<file path="src/rtl/buzzer_pkg.sv">
// Shared definitions for the buzzer DMA bus logic: AHB transfer codes,
// arbiter FSM states and the two-port winner selection.
package buzzer_pkg;

    localparam logic [1:0] HTRANS_IDLE   = 2'b00;
    localparam logic [1:0] HTRANS_NONSEQ = 2'b10;
    localparam int         NUM_PORTS     = 2;

    typedef enum logic [1:0] {
        ARB_IDLE = 2'd0,
        ARB_ADDR = 2'd1,
        ARB_DATA = 2'd2
    } arb_state_e;

    // One-hot winner among the candidate ports. On a tie, fixed mode always
    // picks Sound (port 1); alternating mode picks the port that did not win
    // the previous tie.
    function automatic logic [1:0] pick_winner(
        input logic [1:0] cand,
        input logic       round_robin,
        input logic       last_ptr
    );
        logic [1:0] win;
        win = cand;
        if (cand == 2'b11) begin
            if (!round_robin) begin
                win = 2'b10;
            end else begin
                win = last_ptr ? 2'b01 : 2'b10;
            end
        end
        return win;
    endfunction

endpackage

</file>
<file path="src/rtl/bdma_ahb_arbiter_if.sv">
// Bus bundle around the buzzer arbiter: two requester slave ports (BGM, Sound)
// and the shared AHB-Lite read master port.
interface bdma_ahb_arbiter_if;

    logic [31:0] b_haddr;
    logic [1:0]  b_htrans;
    logic [31:0] b_hrdata;
    logic        b_hready;

    logic [31:0] s_haddr;
    logic [1:0]  s_htrans;
    logic [31:0] s_hrdata;
    logic        s_hready;

    logic [31:0] m_haddr;
    logic [1:0]  m_htrans;
    logic        m_hwrite;
    logic [31:0] m_hrdata;
    logic        m_hready;

    logic [1:0]  grant;
    logic        busy;

    // Arbiter side of the bundle.
    modport master (
        input  b_haddr, b_htrans, s_haddr, s_htrans, m_hrdata, m_hready,
        output b_hrdata, b_hready, s_hrdata, s_hready,
        output m_haddr, m_htrans, m_hwrite, grant, busy
    );

    // Environment side: the two DMA engines plus the bus matrix.
    modport slave (
        output b_haddr, b_htrans, s_haddr, s_htrans, m_hrdata, m_hready,
        input  b_hrdata, b_hready, s_hrdata, s_hready,
        input  m_haddr, m_htrans, m_hwrite, grant, busy
    );

endinterface

</file>
<file path="src/rtl/bdma_ahb_arbiter.sv">
// Serialises single reads from the BGM (port 0) and Sound (port 1) DMA engines
// onto one shared AHB-Lite read master, one outstanding transfer at a time.
module bdma_ahb_arbiter
    import buzzer_pkg::*;
#(
    parameter bit ROUND_ROBIN = 1'b0
) (
    input  logic                  clk,
    input  logic                  rst_n,
    bdma_ahb_arbiter_if.master    bus
);

    arb_state_e  state_reg, state_next;
    logic [1:0]  grant_reg, grant_next;
    logic        ptr_reg, ptr_next;
    logic [31:0] m_haddr_reg, m_haddr_next;
    logic [1:0]  m_htrans_reg, m_htrans_next;
    logic        busy_int;

    logic [31:0] haddr      [NUM_PORTS];
    logic [31:0] addr_reg   [NUM_PORTS];
    logic [31:0] addr_next  [NUM_PORTS];
    logic [31:0] hrdata_int [NUM_PORTS];
    logic [1:0]  req_on;
    logic [1:0]  pend_reg, pend_next;
    logic [1:0]  capture, complete, hready_int;

    logic        arb_now;
    logic [1:0]  cand, winner;
    logic        unused_htrans;

    assign haddr[0] = bus.b_haddr;
    assign haddr[1] = bus.s_haddr;
    assign req_on   = {bus.s_htrans[1], bus.b_htrans[1]};
    assign unused_htrans = bus.b_htrans[0] ^ bus.s_htrans[0];

    // Per-port request capture and pending tracking.
    genvar gi;
    generate
        for (gi = 0; gi < NUM_PORTS; gi++) begin : g_port
            logic        pend_bit_reg;
            logic [31:0] addr_bit_reg;

            assign complete[gi]   = (state_reg == ARB_DATA) && bus.m_hready && grant_reg[gi];
            assign hready_int[gi] = !pend_bit_reg || complete[gi];
            assign capture[gi]    = req_on[gi] && hready_int[gi];
            assign pend_next[gi]  = capture[gi] || (pend_bit_reg && !complete[gi]);
            assign addr_next[gi]  = capture[gi] ? haddr[gi] : addr_bit_reg;
            assign hrdata_int[gi] = complete[gi] ? bus.m_hrdata : 32'h0;

            always_ff @(posedge clk or negedge rst_n) begin
                if (!rst_n) begin
                    pend_bit_reg <= 1'b0;
                    addr_bit_reg <= 32'h0;
                end else begin
                    pend_bit_reg <= pend_next[gi];
                    addr_bit_reg <= addr_next[gi];
                end
            end

            assign pend_reg[gi] = pend_bit_reg;
            assign addr_reg[gi] = addr_bit_reg;
        end
    endgenerate

    // State register together with the registered master-side outputs.
    always_ff @(posedge clk or negedge rst_n) begin
        if (!rst_n) begin
            state_reg    <= ARB_IDLE;
            grant_reg    <= 2'b00;
            ptr_reg      <= 1'b0;
            m_haddr_reg  <= 32'h0;
            m_htrans_reg <= HTRANS_IDLE;
        end else begin
            state_reg    <= state_next;
            grant_reg    <= grant_next;
            ptr_reg      <= ptr_next;
            m_haddr_reg  <= m_haddr_next;
            m_htrans_reg <= m_htrans_next;
        end
    end

    // Next state and arbitration. A port completing this cycle is excluded
    // from the candidates so a back-to-back request cannot jump ahead of a
    // waiting peer; requests arriving this cycle are already eligible.
    always_comb begin
        state_next   = state_reg;
        grant_next   = grant_reg;
        ptr_next     = ptr_reg;
        m_haddr_next = m_haddr_reg;
        arb_now      = 1'b0;
        cand         = 2'b00;

        case (state_reg)
            ARB_IDLE: begin
                arb_now = 1'b1;
                cand    = pend_reg | capture;
            end
            ARB_ADDR: begin
                state_next = ARB_DATA;
            end
            ARB_DATA: begin
                if (bus.m_hready) begin
                    arb_now = 1'b1;
                    cand    = (pend_reg | capture) & ~grant_reg;
                end
            end
            default: begin
                state_next = ARB_IDLE;
            end
        endcase

        winner = pick_winner(cand, ROUND_ROBIN, ptr_reg);

        if (arb_now) begin
            if (cand != 2'b00) begin
                state_next   = ARB_ADDR;
                grant_next   = winner;
                m_haddr_next = winner[1] ? addr_next[1] : addr_next[0];
                if (cand == 2'b11) begin
                    ptr_next = winner[1];
                end
            end else begin
                state_next = ARB_IDLE;
                grant_next = 2'b00;
            end
        end
    end

    // Output decode.
    always_comb begin
        m_htrans_next = (state_next == ARB_ADDR) ? HTRANS_NONSEQ : HTRANS_IDLE;
        busy_int      = (state_reg != ARB_IDLE);
    end

    assign bus.b_hready = hready_int[0];
    assign bus.s_hready = hready_int[1];
    assign bus.b_hrdata = hrdata_int[0];
    assign bus.s_hrdata = hrdata_int[1];
    assign bus.m_haddr  = m_haddr_reg;
    assign bus.m_htrans = m_htrans_reg;
    assign bus.m_hwrite = 1'b0;
    assign bus.grant    = grant_reg;
    assign bus.busy     = busy_int;

endmodule

</file>
<file path="src/flat_wrapper.sv">
// flat-port wrapper written by rule: the top's interface ports become plain ports
module bdma_ahb_arbiter_flat import buzzer_pkg::*;
#(
    parameter bit ROUND_ROBIN = 1'b0
)
  (clk, rst_n, bus_b_haddr, bus_b_htrans, bus_s_haddr, bus_s_htrans, bus_m_hrdata, bus_m_hready, bus_b_hrdata, bus_b_hready, bus_s_hrdata, bus_s_hready, bus_m_haddr, bus_m_htrans, bus_m_hwrite, bus_grant, bus_busy);
  bdma_ahb_arbiter_if bus_i ();
  input  logic clk;
  input  logic rst_n;
  input wire logic [$bits(bus_i.b_haddr)-1:0] bus_b_haddr;
  input wire logic [$bits(bus_i.b_htrans)-1:0] bus_b_htrans;
  input wire logic [$bits(bus_i.s_haddr)-1:0] bus_s_haddr;
  input wire logic [$bits(bus_i.s_htrans)-1:0] bus_s_htrans;
  input wire logic [$bits(bus_i.m_hrdata)-1:0] bus_m_hrdata;
  input wire logic [$bits(bus_i.m_hready)-1:0] bus_m_hready;
  output wire logic [$bits(bus_i.b_hrdata)-1:0] bus_b_hrdata;
  output wire logic [$bits(bus_i.b_hready)-1:0] bus_b_hready;
  output wire logic [$bits(bus_i.s_hrdata)-1:0] bus_s_hrdata;
  output wire logic [$bits(bus_i.s_hready)-1:0] bus_s_hready;
  output wire logic [$bits(bus_i.m_haddr)-1:0] bus_m_haddr;
  output wire logic [$bits(bus_i.m_htrans)-1:0] bus_m_htrans;
  output wire logic [$bits(bus_i.m_hwrite)-1:0] bus_m_hwrite;
  output wire logic [$bits(bus_i.grant)-1:0] bus_grant;
  output wire logic [$bits(bus_i.busy)-1:0] bus_busy;
  assign bus_i.b_haddr = bus_b_haddr;
  assign bus_i.b_htrans = bus_b_htrans;
  assign bus_i.s_haddr = bus_s_haddr;
  assign bus_i.s_htrans = bus_s_htrans;
  assign bus_i.m_hrdata = bus_m_hrdata;
  assign bus_i.m_hready = bus_m_hready;
  assign bus_b_hrdata = bus_i.b_hrdata;
  assign bus_b_hready = bus_i.b_hready;
  assign bus_s_hrdata = bus_i.s_hrdata;
  assign bus_s_hready = bus_i.s_hready;
  assign bus_m_haddr = bus_i.m_haddr;
  assign bus_m_htrans = bus_i.m_htrans;
  assign bus_m_hwrite = bus_i.m_hwrite;
  assign bus_grant = bus_i.grant;
  assign bus_busy = bus_i.busy;
  bdma_ahb_arbiter #(.ROUND_ROBIN(ROUND_ROBIN)) u_core (.clk(clk), .rst_n(rst_n), .bus(bus_i));
endmodule
</file>
<file path="config.mk">
export PLATFORM = asap7
export DESIGN_NAME = bdma_ahb_arbiter_flat
export DESIGN_NICKNAME = d
export VERILOG_FILES = /design/src/rtl/buzzer_pkg.sv /design/src/rtl/bdma_ahb_arbiter_if.sv /design/src/rtl/bdma_ahb_arbiter.sv /design/src/flat_wrapper.sv
export SDC_FILE = /design/constraint.sdc
export NUM_CORES = 1
export LEC_CHECK = 0
export ABC_AREA = 1
export BUFFER_PORTS_ARGS = -buffer_cell BUFx2_ASAP7_75t_R
export CAP_MARGIN = 40
export CORE_ASPECT_RATIO = 1.1
export CORE_MARGIN = 0.75
export CORE_UTILIZATION = 54
export CORNER = BC
export CTS_BUF_LIST = BUFx16f_ASAP7_75t_R
export DETAILED_ROUTE_END_ITERATION = 10
export PLACE_DENSITY_LB_ADDON = 0.3
export SLEW_MARGIN = 10
export SYNTH_ARGS = -nofsm -noshare
export SYNTH_HDL_FRONTEND = slang
export SYNTH_SLANG_ARGS = --single-unit
</file>
<file path="constraint.sdc">
# times in ps, capacitances in fF
create_clock -name clk -period 280 [get_ports clk]
set_input_delay 70 -clock clk [delete_from_list [all_inputs] [get_ports clk]]
set_output_delay 70 -clock clk [all_outputs]
set_load 2 [all_outputs]
</file>
==> results_dict.tcl, run 1 <==
set metrics [dict create \
    fin_tns_setup_ps 0 \
    pin_count 207 \
    drv_cap 0 \
    setup-violations-final 0 \
    fin_nets 1102 \
    outcome "finished, final reports clean" \
    worstMarginPinSlew_ps 127 \
    clock_latency_ps 38 \
    path_class "reg -> out" \
    ir_drop_v 0.0131 \
    combPwrFrac 0.543 \
    p_int_mw 1.94 \
    hpwl_mm 1.59 \
    finalHoldViolCount 0 \
    placed_cells 1090 \
    clockBufferDepth 2 \
    place_congestion 0.566 \
    num_vias 7158 \
    crit_chain "NAND2x2 > NOR2x1 > NAND2x1 > BUFx3 > NOR2x1 > BUFx2" \
    p_sw_mw 1.52 \
    post_synth_num_cell_types 21 \
    dieArea_um2 227 \
    grt_start_max_net_pins 44 \
    via_per_inst 6.46 \
    dr.pass1.iters 4 \
    timing.hold.ws_ps 38.8 \
    avgSynthCellArea_um2 0.139 \
    cp_slowest_cell "DFFASRHQNx1" \
    fin_util 0.680 \
    cpLargestDelayFamily "simple AND/OR/NAND/NOR gates" \
    largest_reg_flops 64 \
    critPathRequiredTime_ps 210 \
    slew_headroom 0.604 \
    start_util 0.548 \
    ys_ff_latch 102 \
    swShare 0.439 \
    grt_overflow 0 \
    post-route-min-period_ps 270 \
    period_share 0.966 \
    skew_ps 2.97 \
    end_kind "output port" \
    path_max_fanout 11 \
    max_freq_mhz 3700 \
    n_antenna_cell 0 \
    layout_commonest_cell "BUFx2" \
    die_h_um 15.7 \
    grt_use_m4 0.0321 \
    cts_hold_buf 0 \
    cpPeakStageDelay_ps 50 \
    grt_pass1_wl_mm 3.27 \
    most-common-layout-cells "BUFx2 (202), INVx1 (140), DFFASRHQNx1 (102), TIEHIx1 (102)" \
    wirelength_mm 2.06 \
    global_route.usage.m2 0.267 \
    cts_sinks 102 \
    grtUsageTotal 0.112 \
    synth_warnings 1 \
    cts_resized 0 \
    grt_pass1_vias 6546 \
    areaGrowthSynthToFinish_pct 24.2 \
    clockPowerShare 0.149 \
    crit_top_cell "NOR2x1" \
    wl_per_cell_um 1.86 \
    startpoint_type "flip-flop" \
    final_cells 1108 \
    fp.dieW_um 14.4 \
    cts.clk_slew.worst_paths_ps 11 \
    use_m3 0.219 \
    arrival_ps 200 \
    cts_buffers 9 \
    cts_setup_buffers 0 \
    drc 0 \
    syn_area_um2 99.2 \
    p_total_mw 3.47 \
    cts_max_level 3 \
    busiest_layer "M2" \
    cts_root_buf "BUFx16f" \
    power_leakage_nw 54.2 \
    min_path_type "in -> async" \
    slew_viol_final 0 \
    cp.buffers_inverters 2 \
    ant_nets 0 \
    cts_tree "built" \
    num_rows 52 \
    portBuffers 202 \
    power.share.sequential 0.308 \
    syn_inst 712 \
    drive_gt1_frac 0.253 \
    drtIter0Drc 158 \
    core_um2 181 \
    p_per_area_nw_per_um2 28100 \
    yosysSeqAreaShare 0.390 \
]
==> power by group through the flow <==
| stage | Clock, mW | Sequential [mW] | Combinational (mW) |
|---|---|---|---|
| final | 0.517 | 1.07 | 1.88 |
| after global routing | 0.532 | 1.08 | 1.97 |
| after CTS | 0.518 | 1.07 | 1.87 |
| after detailed placement | 0 | 1.08 | 1.86 |
| after global placement | 0 | 1.08 | 1.85 |
| after floorplan | 0 | 1.07 | 1.57 |
==> synth_stat cells (all sizes together) <==
library cell    n  area [um^2]
INV           140         6.18
DFFASRHQN     102         38.7
NOR2           68         6.01
AO21           67         5.86
AOI21          67         7.81
OAI21          67         7.81
NAND3          65         10.4
NOR3           64         10.3
BUF            58         4.86
NAND2           9        0.962
AND2            1       0.0875
AND3            1       0.0875
OA21            1        0.102
TIEHI           1       0.0437
TIELO           1       0.0437
==> final cells by class <==
| cell class | instances | area [um^2] |
|---|---|---|
| Timing Repair Buffer | 232 | 18.1 |
| Inverter | 140 | 6.18 |
| Clock inverter | 7 | 0.423 |
| Tie cell | 104 | 4.55 |
| Fill cell | 964 | 57.9 |
| Multi-Input combinational cell | 410 | 49.4 |
| Tap cell | 104 | 3.03 |
| Clock buffer | 9 | 2.89 |
| Sequential cell | 102 | 38.7 |
==> layer usage <==
metal  part of all wire  wire, um
M7                    0         0
M4                 0.12       240
M6                    0         0
M2                 0.37       759
M5                0.033        67
M3                 0.48       992
==> path summary, 6_finish.rpt <==
path                                                  startpoint                                 to  slack, ps  cells past startpoint
max in group asynchronous                                  rst_n                u_core.state_reg[1]        175                      2
worst max-delay path                      u_core.bus.m_htrans[1]                   bus_b_hrdata[28]         10                      6
min in group clk                                 bus_b_haddr[24]  u_core.g_port[0].addr_bit_reg[24]         45                      2
worst min register to register  u_core.g_port[1].addr_bit_reg[7]   u_core.g_port[1].addr_bit_reg[7]         49                      2
worst min-delay path                                       rst_n  u_core.g_port[1].addr_bit_reg[12]         39                      1
worst max register to register            u_core.bus.m_htrans[1]             u_core.bus.m_haddr[10]         46                      7
==> cells by family after synthesis <==
kind of cell,after synthesis,share of synthesized area
buffers and inverters,198,0.111
DFF,102,0.390
and+or+nand+nor,208,0.281
other,2,0.000882
AOI/OAI and AO/OA,202,0.218
==> through the flow <==
stage	setup slack (ps)	area, um^2
2_1_floorplan	41.3	104
3_3_place_gp	12.7	120
3_5_place_dp	11.7	120
4_1_cts	3.52	123
5_1_grt	-0.00173	123
6_report	9.56	123
No activity file was read; power rests on OpenSTA's default activity.
==> run 2, diff against run 1 <==
--- a/config.mk
+++ b/config.mk
@@ -5,12 +5,11 @@
 export SDC_FILE = /design/constraint.sdc
 export NUM_CORES = 1
 export LEC_CHECK = 0
-export ABC_AREA = 1
 export BUFFER_PORTS_ARGS = -buffer_cell BUFx2_ASAP7_75t_R
 export CAP_MARGIN = 40
 export CORE_ASPECT_RATIO = 1.1
 export CORE_MARGIN = 0.75
-export CORE_UTILIZATION = 54
+export CORE_UTILIZATION = 53
 export CORNER = BC
 export CTS_BUF_LIST = BUFx16f_ASAP7_75t_R
 export DETAILED_ROUTE_END_ITERATION = 10
==> results_dict.tcl, run 2 <==
set metrics [dict create \
    cts_resized 0 \
    place_congestion 0.627 \
    clock_latency_ps 39 \
    cts_sinks 102 \
    hpwl_mm 1.42 \
    syn_inst 578 \
    cts.clk_slew.worst_paths_ps 10 \
    dieArea_um2 196 \
    die_h_um 14.6 \
    yosysTopAreaCellShare 0.466 \
    areaGrowthSynthToFinish_pct 27.8 \
    synth_comb_area_leader "compound AO/OA/AOI/OAI gates" \
    via_per_inst 6.78 \
    outcome "finished, final reports clean" \
    fp.dieW_um 13.4 \
    power_leakage_nw 54.3 \
    post_synth_num_cell_types 25 \
    cts_max_level 3 \
    arrival_ps 196 \
    max_freq_mhz 3750 \
    avgSynthCellArea_um2 0.144 \
    grt_pass1_vias 6160 \
    ys_ff_latch 102 \
    drtIter0Drc 172 \
    synth_commonest_cells "INVx1 (103), DFFASRHQNx1 (102), AND2x2 (66)" \
    fillers 816 \
    placed_area_um2 102 \
    period_share 0.951 \
    layout_commonest_cell "BUFx2" \
    n_antenna_cell 0 \
    start_util 0.539 \
    most-common-layout-cells "BUFx2 (202), INVx1 (105), DFFASRHQNx1 (102), TIEHIx1 (102), AND2x2 (66)" \
    path_class "reg -> out" \
    pin_count 207 \
    skew_ps 3.88 \
    min_path_type "reg -> reg" \
    startpoint_type "flip-flop" \
    synth_area_leaders "DFFASRHQNx1 (47%), AOI22x1 (9.8%), AND2x2 (7.0%), INVx1 (5.4%), OA211x2 (5.1%)" \
    path_max_fanout 7 \
    drive_gt1_frac 0.434 \
    num_rows 48 \
    wirelength_mm 1.91 \
    finalHoldViolCount 0 \
    cts_hold_buf 0 \
    synth_fa_ha_area_frac 0 \
    ir_drop_v 0.00830 \
    wl_per_cell_um 1.98 \
    setup-violations-final 0 \
    grtUsageTotal 0.119 \
    fin_util 0.689 \
    grt_setup_unrepaired "no" \
    synth-compound-area-share 0.302 \
    slew_headroom 0.700 \
    ant_nets 0 \
    num_vias 6534 \
    end_kind "output port" \
    cts_tree "built" \
    yosysSeqAreaShare 0.466 \
    synth_warnings 1 \
    ys.flop_type "DFFASRHQNx1" \
    post-route-min-period_ps 266 \
    synthSimpleGateAreaFrac 0.116 \
    core_um2 154 \
    dr.pass1.iters 4 \
    slew_viol_final 0 \
    async_flop_share 1.00 \
    largest_reg_flops 64 \
    synth.largest_area_cell "DFFASRHQNx1" \
    cts_buffers 9 \
    clockBufferDepth 2 \
    fin_tns_setup_ps 0 \
    cts_root_buf "BUFx16f" \
    final_area_um2 106 \
    grt_pass1_wl_mm 3.00 \
    syn_area_um2 83.0 \
    fin_nets 966 \
    portBuffers 202 \
    drc 0 \
    p_per_area_nw_per_um2 30100 \
    grt_overflow 0 \
    yosysMostFrequentCell "INVx1" \
    grt_start_max_net_pins 57 \
    worstMarginPinSlew_ps 95.9 \
    critPathRequiredTime_ps 210 \
    drv_cap 0 \
    synth-xor-area-share 0 \
]
[run 2: worst max-delay path, cell delays in order, from the launching register on]
cell,delay [ps]
DFFASRHQNx1,55
BUFx6f,20
INVx6,6
OR4x2,41
NAND2x2,15
BUFx2,19
[run 2: cell type report]
cell class,count,area [um^2],area share
clock buffer,9,2.89,0.0272
clock inverter,7,0.525,0.00495
inverter,104,4.62,0.0435
multi-input combinational,317,34.8,0.328
sequential,102,38.7,0.364
tap,96,2.80,0.0264
tie,104,4.55,0.0429
timing repair buffer,225,17.3,0.163
[run 2: path summary, 6_finish.rpt]
path                                              startpoint                                 to  slack (ps)  depth (start not counted)
hold / removal             u_core.g_port[0].addr_bit_reg[15]  u_core.g_port[0].addr_bit_reg[15]          38                          1
setup reg to reg                      u_core.bus.m_htrans[1]              u_core.bus.m_haddr[6]          36                          7
hold reg to reg            u_core.g_port[0].addr_bit_reg[15]  u_core.g_port[0].addr_bit_reg[15]          38                          1
max in group asynchronous                              rst_n  u_core.g_port[0].addr_bit_reg[26]         160                          2
min in group asynchronous                              rst_n  u_core.g_port[1].addr_bit_reg[29]          38                          1
setup / recovery                      u_core.bus.m_htrans[1]                       bus_b_hready          14                          5
[run 2: layer usage]
layer | share of wire | wire length [um] | vias to the layer above | track usage
M4 | 0.12 | 230 | 112 | 0.0304
M5 | 0.047 | 90 | 0 | 0.0415
M1 | - | - | 2412 | -
M6 | 0 | 0 | 0 | 0
M2 | 0.34 | 653 | 3475 | 0.269
M7 | 0 | 0 | - | 0
M3 | 0.49 | 936 | 535 | 0.242
[run 2: what timing repair did]
action	CTS	global route
setup endpoints to repair	1	1
pin swaps	0	0
cloned	0	0
setup buffers	1	2
[run 2: power by group]
part           switching (mW)  internal [mW]  leakage (nW)
logic                   0.811          0.721          38.4
registers               0.156          0.977          12.6
clock network           0.222          0.304          3.29
total                    1.19           2.00          54.3
[run 2: kinds of logic after synthesis]
family | count (synthesis)
compound gates | 208
buf+inv | 157
simple gates | 109
flops | 102
other cells | 2
[run 2: metrics by stage]
step / hold slack, ps / cells / power (mW) / setup slack, ps
6_report: 37.8 / 964 / 3.19 / 13.6
5_1_grt: 38.4 / 964 / 3.29 / 7.12
4_1_cts: 37.7 / 962 / 3.18 / 1.97
3_5_place_dp: 37.5 / 945 / 2.65 / 22.9
3_3_place_gp: 37.1 / 945 / 2.62 / 26.1
2_1_floorplan: 36.2 / 680 / 2.36 / 35.5
